**config.mk**
```make
export PLATFORM = asap7
export DESIGN_NAME = flag_cond_unit
export DESIGN_NICKNAME = d
export VERILOG_FILES = /design/src/rtl/flag_pkg.sv /design/src/rtl/cond_eval.sv /design/src/rtl/flag_cond_unit.sv
export SDC_FILE = /design/constraint.sdc
export NUM_CORES = 1
export LEC_CHECK = 0
export ABC_AREA = 1
export BUFFER_PORTS_ARGS = -buffer_cell BUFx2_ASAP7_75t_R
export CAP_MARGIN = 10
export CORE_UTILIZATION = 56
export CORNER = BC
export CTS_CLUSTER_DIAMETER = 8
export DETAILED_ROUTE_END_ITERATION = 8
export PLACE_DENSITY = 0.82
export SLEW_MARGIN = 25
export SYNTH_ARGS = -nofsm -noshare
export SYNTH_HDL_FRONTEND = slang
export SYNTH_SLANG_ARGS = --single-unit
export TNS_END_PERCENT = 5
```
**constraint.sdc**
```tcl
# times in ps, capacitances in fF
create_clock -name clk -period 318 [get_ports clk]
set_input_delay 63.6 -clock clk [delete_from_list [all_inputs] [get_ports clk]]
set_output_delay 63.6 -clock clk [all_outputs]
set_load 1 [all_outputs]
```
**src/rtl/flag_pkg.sv**
```systemverilog
// Shared flag and branch-condition types for the EX-stage flag/condition logic.
package flag_pkg;

  typedef struct packed {
    logic n;
    logic z;
    logic v;
    logic c;
  } flags_t;

  typedef enum logic [3:0] {
    CC_EQ = 4'h0, CC_NE = 4'h1, CC_HS = 4'h2, CC_LO = 4'h3,
    CC_MI = 4'h4, CC_PL = 4'h5, CC_VS = 4'h6, CC_VC = 4'h7,
    CC_HI = 4'h8, CC_LS = 4'h9, CC_GE = 4'hA, CC_LT = 4'hB,
    CC_GT = 4'hC, CC_LE = 4'hD, CC_AL = 4'hE, CC_NV = 4'hF
  } cond_code_e;

  typedef enum logic [1:0] {
    B     = 2'b00,
    BCOND = 2'b01,
    CBZ   = 2'b10,
    CBNZ  = 2'b11
  } cond_type_e;

endpackage

```
**src/rtl/cond_eval.sv**
```systemverilog
// Combinational ARMv8 condition-code evaluator; pass=1 when the condition holds on flags_i.
module cond_eval
  import flag_pkg::*;
(
  input  flags_t     flags_i,
  input  cond_code_e cond_code_i,
  output logic       pass_o
);

  always_comb begin
    pass_o = 1'b0;
    case (cond_code_i)
      CC_EQ:   pass_o = flags_i.z;
      CC_NE:   pass_o = ~flags_i.z;
      CC_HS:   pass_o = flags_i.c;
      CC_LO:   pass_o = ~flags_i.c;
      CC_MI:   pass_o = flags_i.n;
      CC_PL:   pass_o = ~flags_i.n;
      CC_VS:   pass_o = flags_i.v;
      CC_VC:   pass_o = ~flags_i.v;
      CC_HI:   pass_o = flags_i.c & ~flags_i.z;
      CC_LS:   pass_o = ~flags_i.c | flags_i.z;
      CC_GE:   pass_o = (flags_i.n == flags_i.v);
      CC_LT:   pass_o = (flags_i.n != flags_i.v);
      CC_GT:   pass_o = ~flags_i.z & (flags_i.n == flags_i.v);
      CC_LE:   pass_o = flags_i.z | (flags_i.n != flags_i.v);
      CC_AL:   pass_o = 1'b1;
      CC_NV:   pass_o = 1'b1;
      default: pass_o = 1'b0;
    endcase
  end

endmodule

```
**src/rtl/flag_cond_unit.sv**
```systemverilog
// EX-stage flag register with same-cycle forwarding, registered branch decision
// and a saturating taken-branch counter.
module flag_cond_unit
  import flag_pkg::*;
#(
  parameter int CNT_W = 16
) (
  input  logic             clk,
  input  logic             reset,
  input  logic             alu_valid,
  input  logic             set_flags,
  input  logic             alu_negative,
  input  logic             alu_zero,
  input  logic             alu_overflow,
  input  logic             alu_carry_out,
  input  logic             cond_valid,
  input  logic [1:0]       cond_type,
  input  logic [3:0]       cond_code,
  input  logic             reg_is_zero,
  input  logic             flush,
  output logic [3:0]       flags_q,
  output logic             decision_valid,
  output logic             take_branch,
  output logic [CNT_W-1:0] taken_count
);

  flags_t           flags_reg_q;
  flags_t           alu_flags;
  flags_t           eff_flags;
  logic             flag_wr;
  logic             req;
  logic             bcond_pass;
  logic             sel;
  logic             take_d;
  logic             valid_q;
  logic             take_q;
  logic [CNT_W-1:0] count_q;
  logic [CNT_W-1:0] count_d;

  assign flag_wr   = alu_valid & set_flags & ~flush;
  assign req       = cond_valid & ~flush;
  assign alu_flags = '{n: alu_negative, z: alu_zero, v: alu_overflow, c: alu_carry_out};
  // Forward the flags being written this cycle so a branch right behind a setter needs no stall.
  assign eff_flags = flag_wr ? alu_flags : flags_reg_q;

  cond_eval u_cond_eval (
    .flags_i     (eff_flags),
    .cond_code_i (cond_code_e'(cond_code)),
    .pass_o      (bcond_pass)
  );

  always_comb begin
    sel = 1'b0;
    case (cond_type_e'(cond_type))
      B:       sel = 1'b1;
      BCOND:   sel = bcond_pass;
      CBZ:     sel = reg_is_zero;
      CBNZ:    sel = ~reg_is_zero;
      default: sel = 1'b0;
    endcase
  end

  // Gate with the request so don't-care inputs never reach the registered outputs.
  assign take_d  = req ? sel : 1'b0;
  assign count_d = (take_d && (count_q != {CNT_W{1'b1}})) ? count_q + 1'b1 : count_q;

  always_ff @(posedge clk) begin
    if (reset) begin
      flags_reg_q <= '0;
      valid_q     <= 1'b0;
      take_q      <= 1'b0;
      count_q     <= '0;
    end else begin
      if (flag_wr) flags_reg_q <= alu_flags;
      valid_q <= req;
      take_q  <= take_d;
      count_q <= count_d;
    end
  end

  assign flags_q        = flags_reg_q;
  assign decision_valid = valid_q;
  assign take_branch    = take_q;
  assign taken_count    = count_q;

endmodule

```
==> results of run 1 <==
registers in the layout, indices dropped and copies added, names as in the netlist:
name	flops
taken_count	16
decision_valid	1
flags_q	4
take_branch	1
through the flow:
step	setup slack (ps)	power, mW	util (%)
after floorplan	46.13	0.1479	-
after global placement	20.26	0.1552	66.63
after detailed placement	14.32	0.1556	66.63
after CTS	43.70	0.2055	67.41
after global routing	29.34	0.2108	67.41
final	42.85	0.2047	67.41
cell families (layout without fill, tap and decap cells):
logic type | after synthesis | count (layout) | share of synthesized area [%]
AOI/OAI and AO/OA | 60 | 60 | 27.24
DFF | 22 | 22 | 25.29
buffers and inverters | 48 | 84 | 10.06
xor gates and xnor gates | 14 | 14 | 8.908
and+or+nand+nor | 62 | 62 | 28.51
cell usage in the layout (no fill, tap or decap), drive strengths merged:
cell type and count:
OAI21 30, BUF 43, OR2 2, AND2 9, NAND3 3, DFFHQN 22
XOR2 13, INV 41, AND4 1, AO21 1, NOR2 14, AND3 2
AOI21 25, OA21 4, NAND2 24, NOR3 7, XNOR2 1
final cells by class:
cell class / count / area share [%]
Sequential cell: 22 / 21.93
Tap cell: 48 / 4.786
Multi-Input combinational cell: 136 / 56.08
Inverter: 41 / 6.281
Clock buffer: 4 / 1.147
Timing Repair Buffer: 39 / 9.771
how the worst min path moves through the flow:
| stage | endpoint | slack, ps | cells after the start |
|---|---|---|---|
| 2_1_floorplan | taken_count[15] | 42 | 1 |
| 3_3_place_gp | taken_count[15] | 44 | 1 |
| 3_5_place_dp | taken_count[15] | 45 | 1 |
| 4_1_cts | decision_valid | 39 | 2 |
| 5_1_grt | decision_valid | 38 | 2 |
| 6_report | decision_valid | 39 | 2 |
power by group:
group          internal (mW)  total, mW  switching [mW]
Sequential             0.106      0.107         0.00132
Clock                 0.0204     0.0536          0.0331
Combinational         0.0157     0.0443          0.0286
Total                  0.142      0.205          0.0630
metal layers:
metal,track usage [%],share of wire [%],vias up
M1,-,-,709
M2,16.56,41,908
M3,13.10,45,69
M4,1.769,6.4,28
M5,3.648,6.6,0
M6,0,0,0
M7,0,0,-
==> impl_metrics.tcl, run 1 <==
set metrics [dict create \
    yosys.area.top_type "DFFHQNx1" \
    reg2reg_slack_ps 43 \
    crit_top_cell "NOR2x2" \
    r2r_cells 12 \
    fmax_ghz 3.634 \
    n_antenna_cell 0 \
    rr_startpoint "taken_count[0]" \
    multi_input_area_sq_um 16.40 \
    drt-m2-wl_um 168 \
    final_cells 290 \
    critical_path.max_fanout 15 \
    cp-end-kind "flop" \
    place.gp.congestion 0.4876 \
    place_area_sq_um 28.91 \
    post_drt_wl_per_cell_um 1.410 \
    finalSetupViolCount 0 \
    cp.required_ps 341 \
    seqCellArea_sq_um 6.415 \
    crit_chain "NOR2x2, NAND3x2, NOR3x2, NAND2x2, NOR2x2, NAND2x2, NOR2x2, NAND3x2, NOR2x2, NOR3x2, NAND2x1, AOI21x1" \
    die_area_sq_um 76.21 \
    fin_worst_skew_ps 3.621 \
    cp_top_family "simple AND/OR/NAND/NOR gates" \
    postCtsSetupBuffers 0 \
    rr_endpoint "taken_count[6]" \
    avgViaCountPerCell 5.910 \
    report.final.hold_viol_count 0 \
    syn_area_sq_um 25.37 \
    grt.overflow.total 0 \
    nFillCells 252 \
    dp_hpwl_um 338.9 \
    first_global_vias 1704 \
    clk_path_buf_depth 2 \
    async_flop_share_pct 0 \
    design_area_sq_um 29.25 \
    cp_num_buf_inv 0 \
    worstSetupPathType "flop to flop" \
    seq_area_frac_synth_pct 25.29 \
    synth_cell_types 27 \
    rows 24 \
    cts_made_buffers 3 \
    grt_start_max_net_pins 18 \
    synth-main-ff-cell "DFFHQNx1" \
    max_slew.worst_pin.slew_ps 80.52 \
    cp_data_arrival_time_ps 298 \
    syn_to_final_growth_pct 15.29 \
    netlist_top_cells_area "DFFHQNx1 (25%), OAI21x1 (14%), AOI21x1 (11%), XOR2x2 (7.6%), NAND2x1 (6.9%)" \
    grt_pass1_wl_um 726 \
    hp-start "cond_valid" \
    drc 0 \
    critical_path_depth 12 \
    finalCritPeriodShare_pct 86.52 \
    syn_nets 223 \
    grt_use_total_pct 7.167 \
    dp_cells 286 \
    vdd_drop_max_uv 1687 \
    boundaryPins 39 \
    holdWs_ps 38.93 \
    dr.pass1.iters 2 \
    synth_warnings 1 \
    cts.sinks 22 \
    cp-start-kind "flop" \
    routed_wl_um 409 \
    wl_m3_um 186 \
    cts_htree_levels 1 \
    wl_m4_um 26 \
    drv_cap 0 \
    hp-class "input port to flop" \
    crit_slowest_cell "DFFHQNx1" \
    drt-initial-drc-count 22 \
    slowest_delay_ps 55 \
    cts_root_buffer "BUFx2" \
    synth_top_area_share_pct 25.29 \
    rsz0062_at_grt "false" \
    core_area_sq_um 43.39 \
    portBuffers 38 \
    max_slew_margin_pct 74.84 \
    crit_path_end "taken_count[6]" \
    crit_path_start "taken_count[0]" \
    clk_pin_slew_worst_paths_ps 29 \
    clock_latency_ps 36 \
    p_leak_nw 17.65 \
    initial_core_util_pct 58.47 \
    syn_avg_cell_area_sq_um 0.1232 \
    cts_tree "done" \
    ant_nets 0 \
    fin_nets 260 \
    powerDensity_nw_per_um2 7000 \
    drive_above_1_share_pct 36.36 \
    cts.repair.resized 0 \
    synthesis.instances 206 \
    yosysMostFrequentCell "INVx1" \
    die_w_um 8.730 \
    synth-seq-cells 22 \
    status "finished, final reports clean" \
    slew_viol_final 0 \
    dr_total_vias 1714 \
    cts_hold_buf 0 \
    die_y_um 8.730 \
    fin_setup_tns_ps 0 \
    synth_common_cells "INVx1 (38), OAI21x1 (30), AOI21x1 (25), DFFHQNx1 (22), NAND2x1 (20)" \
    min_period_ps 275.1 \
]
No activity file was read; power rests on OpenSTA's default activity.
==> inputs of run 2 (changes only) <==
--- a/config.mk
+++ b/config.mk
@@ -13,6 +13,7 @@
 export CTS_CLUSTER_DIAMETER = 8
 export DETAILED_ROUTE_END_ITERATION = 8
 export PLACE_DENSITY = 0.82
+export RECOVER_POWER = 50
 export SLEW_MARGIN = 25
 export SYNTH_ARGS = -nofsm -noshare
 export SYNTH_HDL_FRONTEND = slang
==> run 2 against run 1 <==
Compared with the run above: sequential share of layout area up 0.077 points; combinational power about the same; critical path depth up 2; clock-buffer cell count unchanged; setup slack worse by 8.5 ps.
==> impl_metrics.tcl, run 2 (synthesis gave the netlist of run 1 again) <==
set metrics [dict create \
    min_period_ps 283.6 \
    post_drt_wl_per_cell_um 1.414 \
    cts_htree_levels 1 \
    utilization_pct 67.17 \
    critical_path.max_fanout 16 \
    place.gp.congestion 0.4876 \
    dpl_worst_slack_ps 14.32 \
    clock_latency_ps 36 \
    slew_viol_final 0 \
    die_area_sq_um 76.21 \
    cp-end-kind "flop" \
    avgViaCountPerCell 5.910 \
    max_slew.worst_pin.slew_ps 80.52 \
    drv_cap 0 \
    largest_reg_flops 16 \
    report.final.hold_viol_count 0 \
    cts_tree "done" \
    clk_pin_slew_worst_paths_ps 29 \
    core_area_sq_um 43.39 \
    cts_hold_buf 0 \
    status "finished, final reports clean" \
    rr_endpoint "taken_count[6]" \
    n_antenna_cell 0 \
    postCtsSetupBuffers 0 \
    rr_startpoint "taken_count[0]" \
    worstSetupPathType "input port to flop" \
    drc 0 \
    drt-initial-drc-count 22 \
    cts_root_buffer "BUFx2" \
    portBuffers 38 \
    max_slew_margin_pct 74.84 \
    drive_above_1_share_pct 34.71 \
    fmax_ghz 3.526 \
    vdd_drop_max_uv 1687 \
    fin_setup_tns_ps 0 \
    rsz0062_at_grt "false" \
    hp-class "input port to flop" \
    dr.pass1.iters 2 \
    fin_worst_skew_ps 3.621 \
    initial_core_util_pct 58.47 \
    grt.overflow.total 0 \
    cts_made_buffers 3 \
    die_w_um 8.730 \
    grt_use_total_pct 7.167 \
    routed_wl_um 410 \
    cp_data_arrival_time_ps 308 \
    rows 24 \
    layout_setup_ws_ps 34.35 \
    finalSetupViolCount 0 \
    dp_hpwl_um 338.9 \
    fin_nets 260 \
    cp.required_ps 342 \
    die_y_um 8.730 \
    layout_common_cells "INVx1 (41), BUFx2 (41), OAI21x1 (30), AOI21x1 (25), DFFHQNx1 (22)" \
    finalCritPeriodShare_pct 89.20 \
    syn_to_final_growth_pct 14.89 \
    grt_start_max_net_pins 18 \
    cts.repair.resized 0 \
    crit_path_end "taken_count[15]" \
    powerDensity_nw_per_um2 7014 \
    p_leak_nw 17.50 \
    crit_path_start "set_flags" \
    cp-start-kind "input port" \
    ant_nets 0 \
    clk_path_buf_depth 2 \
    boundaryPins 39 \
    dr_total_vias 1714 \
    cts.sinks 22 \
    first_global_vias 1704 \
    grt_pass1_wl_um 726 \
    r2r_cells 12 \
    reg2reg_slack_ps 42 \
]
-- run 2: changes by cell type in the layout (fill, tap and decap cells not counted) --
| cell | change |
|---|---|
| INVx1 | +3 |
| NAND2x1 | +1 |
| INVx2 | -3 |
| NAND2x2 | -1 |
-- run 2: per-layer routing --
layer  vias to the layer above  GRT usage [%]  routed length, um
M1                         709              -                  -
M2                         908          16.56                169
M3                          69          13.10                186
M4                          28          1.769                 26
M5                           0          3.648                 27
M6                           0              0                  0
M7                           -              0                  0
-- run 2: how the worst min path moves through the flow --
| stage | startpoint | to | slack, ps | cells after the start |
|---|---|---|---|---|
| 6_report | cond_valid | decision_valid | 39 | 2 |
| 5_1_grt | cond_valid | decision_valid | 38 | 2 |
| 4_1_cts | cond_valid | decision_valid | 39 | 2 |
| 3_5_place_dp | taken_count[15] | taken_count[15] | 45 | 1 |
| 3_3_place_gp | taken_count[15] | taken_count[15] | 44 | 1 |
| 2_1_floorplan | taken_count[15] | taken_count[15] | 42 | 1 |
-- run 2: power by group --
group / internal, mW / switching (mW) / leakage, nW
logic: 0.0157 / 0.0283 / 13.7
registers: 0.106 / 0.00132 / 3.62
clock network: 0.0204 / 0.0331 / 0.217
-- run 2: cell type report --
type	instances	area, sq um
Multi-Input combinational cell	136	16.34
Fill cell	255	14.24
Sequential cell	22	6.415
Timing Repair Buffer	39	2.858
Inverter	41	1.793
Tap cell	48	1.400
Clock buffer	4	0.3353
-- run 2: metrics by stage --
stage | area (sq um) | std cells | hold WS (ps) | power, mW
after detailed placement | 28.91 | 286 | 44.86 | 0.1556
after floorplan | 25.37 | 206 | 42.31 | 0.1479
final | 29.15 | 290 | 38.93 | 0.2044
after global routing | 29.15 | 290 | 37.93 | 0.2105
after global placement | 28.91 | 286 | 44.28 | 0.1552
after CTS | 29.25 | 290 | 39.11 | 0.2055
-- run 2: critical path: stages --
cell and delay, ps:
BUFx2 12, NAND2x1 38, NOR2x2 16, INVx1 14, OAI21x1 18, NAND2x1 14
NAND2x1 12, NOR2x1 10, AOI21x1 10, AND2x2 17, OAI21x1 14, NAND2x2 29
OR2x2 27, AOI21x1 8
==> inputs of run 3 (changes only) <==
==> constraint.sdc (replaced) <==
# times in ps, capacitances in fF
create_clock -name clk -period 265 [get_ports clk]
set_input_delay 53 -clock clk [delete_from_list [all_inputs] [get_ports clk]]
set_output_delay 53 -clock clk [all_outputs]
set_load 1 [all_outputs]
==> run 3 against run 2 <==
Compared with the run above: wire length increased by 6.6%; sequential power increased by 20%; via count up 4.9%; core utilization grew 4.7 points; die area did not move; setup slack worse by 27 ps; sequential share of layout area shrank 1.4 points; largest cell class unchanged.
==> impl_metrics.tcl, run 3 (synthesis gave the netlist of run 1 again) <==
set metrics [dict create \
    status "finished, final reports clean" \
    routed_wl_um 437 \
    internal-power_mw 0.1758 \
    cts_htree_levels 1 \
    vdd_drop_max_uv 2374 \
    power_switching_mw 0.07777 \
    dr_total_vias 1798 \
    n_antenna_cell 0 \
    die_area_sq_um 76.21 \
    first_global_vias 1696 \
    dr.pass1.iters 2 \
    drc 0 \
    clock_latency_ps 36 \
    place.gp.congestion 0.4880 \
    boundaryPins 39 \
    ant_nets 0 \
    total_power_mw 0.2536 \
    cp-start-kind "flop" \
    slowest_delay_ps 51 \
    r2r_cells 13 \
    fmax_ghz 3.887 \
    cts_tree "done" \
    report.final.hold_viol_count 0 \
    syn_to_final_growth_pct 22.99 \
    rows 24 \
    pwr-share-seq_pct 50.5 \
    cp-end-kind "flop" \
    die_y_um 8.730 \
    hp-class "input port to flop" \
    final_common_cell "BUFx2" \
    reg2reg_slack_ps 8 \
    layout_common_cells "BUFx2 (43), INVx1 (39), OAI21x1 (30), AOI21x1 (25)" \
    initial_core_util_pct 58.47 \
    core_area_sq_um 43.39 \
    holdPathStages 2 \
    clk_path_buf_depth 2 \
    nFillCells 227 \
    crit_slowest_cell "DFFHQNx2" \
    grt_pass1_wl_um 729 \
    finalCritPeriodShare_pct 97.08 \
    dp_cells 297 \
    cts_root_buffer "BUFx2" \
    final_cells 311 \
    drv_cap 0 \
    dp_hpwl_um 348.4 \
    critical_path.max_fanout 6 \
    die_w_um 8.730 \
    cts_made_buffers 3 \
    p_leak_nw 20.20 \
    crit_chain "NOR2x2, NAND3x2, NOR3x2, NAND2x2, NOR2x2, NAND2x2, NOR2x2, NAND3x2, NOR2x2, NOR3x2, BUFx3, NAND2x1, AOI21x1" \
    crit_top_cell "NOR2x2" \
    p_sw_share_pct 30.66 \
    multi_input_area_sq_um 16.34 \
    p_comb_share_pct 23.8 \
    max_slew_margin_pct 74.97 \
    hp-start "cond_valid" \
    rsz0062_at_grt "true" \
    worstSetupPathType "flop to flop" \
    fin_nets 281 \
    min_period_ps 257.3 \
    finalSetupViolCount 0 \
    pwr-share-clk_pct 25.8 \
    slew_viol_final 0 \
    seqCellArea_sq_um 6.430 \
    max_slew.worst_pin.slew_ps 80.09 \
    grt_start_max_net_pins 18 \
    hold-path-endpoint "decision_valid" \
    drive_above_1_share_pct 41.06 \
    grt_use_total_pct 7.214 \
    drt-initial-drc-count 40 \
    cts.sinks 22 \
    cp_data_arrival_time_ps 283 \
    grt.overflow.total 0 \
    clk_pin_slew_worst_paths_ps 30 \
    cp.required_ps 291 \
    avgViaCountPerCell 5.781 \
    rr_startpoint "taken_count[1]" \
    portBuffers 38 \
    largest_reg_flops 16 \
    rr_endpoint "taken_count[8]" \
    powerDensity_nw_per_um2 8129 \
    fin_worst_skew_ps 3.539 \
    post_drt_wl_per_cell_um 1.405 \
]
-- run 3: cell types whose count changed in the layout (fill, tap and decap cells not counted), sizes merged --
cell / before / now
BUF: 43 / 64
-- run 3: power groups by stage --
stage,logic [mW],registers (mW),clock network [mW]
2_1_floorplan,0.0444,0.133,0
3_3_place_gp,0.0600,0.133,0
3_5_place_dp,0.0603,0.133,0
4_1_cts,0.0604,0.128,0.0660
5_1_grt,0.0632,0.128,0.0692
6_report,0.0603,0.128,0.0653
-- run 3: routing by layer --
metal  share of wire [%]  routed length, um  track usage (%)
M2                    41                178            17.33
M3                    46                202            12.85
M4                   7.8                 34            1.930
M5                   5.0                 22            3.199
M6                     0                  0                0
M7                     0                  0                0
-- run 3: worst max path at each step --
stage                   startpoint               to  slack (ps)  cells past startpoint
floorplan           taken_count[0]  taken_count[10]           2                     13
global placement         alu_valid   taken_count[7]           2                     15
detailed placement       set_flags   taken_count[6]        -0.8                     15
CTS                 taken_count[1]   taken_count[7]           4                     12
global route        taken_count[1]   taken_count[0]          -2                     13
finish              taken_count[1]   taken_count[8]           8                     13
-- run 3: stage by stage --
stage / TNS, ps / setup slack [ps] / util, % / hold WS, ps / area (sq um)
after global placement: 0 / 2.130 / 69.25 / 43.48 / 30.05
after global routing: -13.47 / -2.027 / 71.91 / 28.03 / 31.20
final: 0 / 7.742 / 71.91 / 28.86 / 31.20
after detailed placement: -4.846 / -0.8043 / 69.25 / 43.76 / 30.05
after CTS: 0 / 4.327 / 70.03 / 28.42 / 30.38
after floorplan: 0 / 2.030 / - / 42.31 / 25.37
-- run 3: timing repair --
| action | 4_1_cts | 5_1_grt |
|---|---|---|
| endpoints found under the setup margin | 0 | 15 |
| resized for setup | 0 | 3 |
| setup buffers | 0 | 9 |
| hold buffers | 0 | 0 |
-- run 3: area by class of cell --
cell class,instances,area share (%)
Timing Repair Buffer,60,15.61
Tap cell,48,4.486
Sequential cell,22,20.61
Inverter,41,5.841
Clock buffer,4,1.075
Multi-Input combinational cell,136,52.38
-- run 3: critical path: cells and delay by family, from the launching register on --
| family | cells | cell delay, ps |
|---|---|---|
| DFF | 1 | 51 |
| and+or+nand+nor | 11 | 160 |
| AOI/OAI and AO/OA | 1 | 9 |
| buffers and inverters | 1 | 21 |
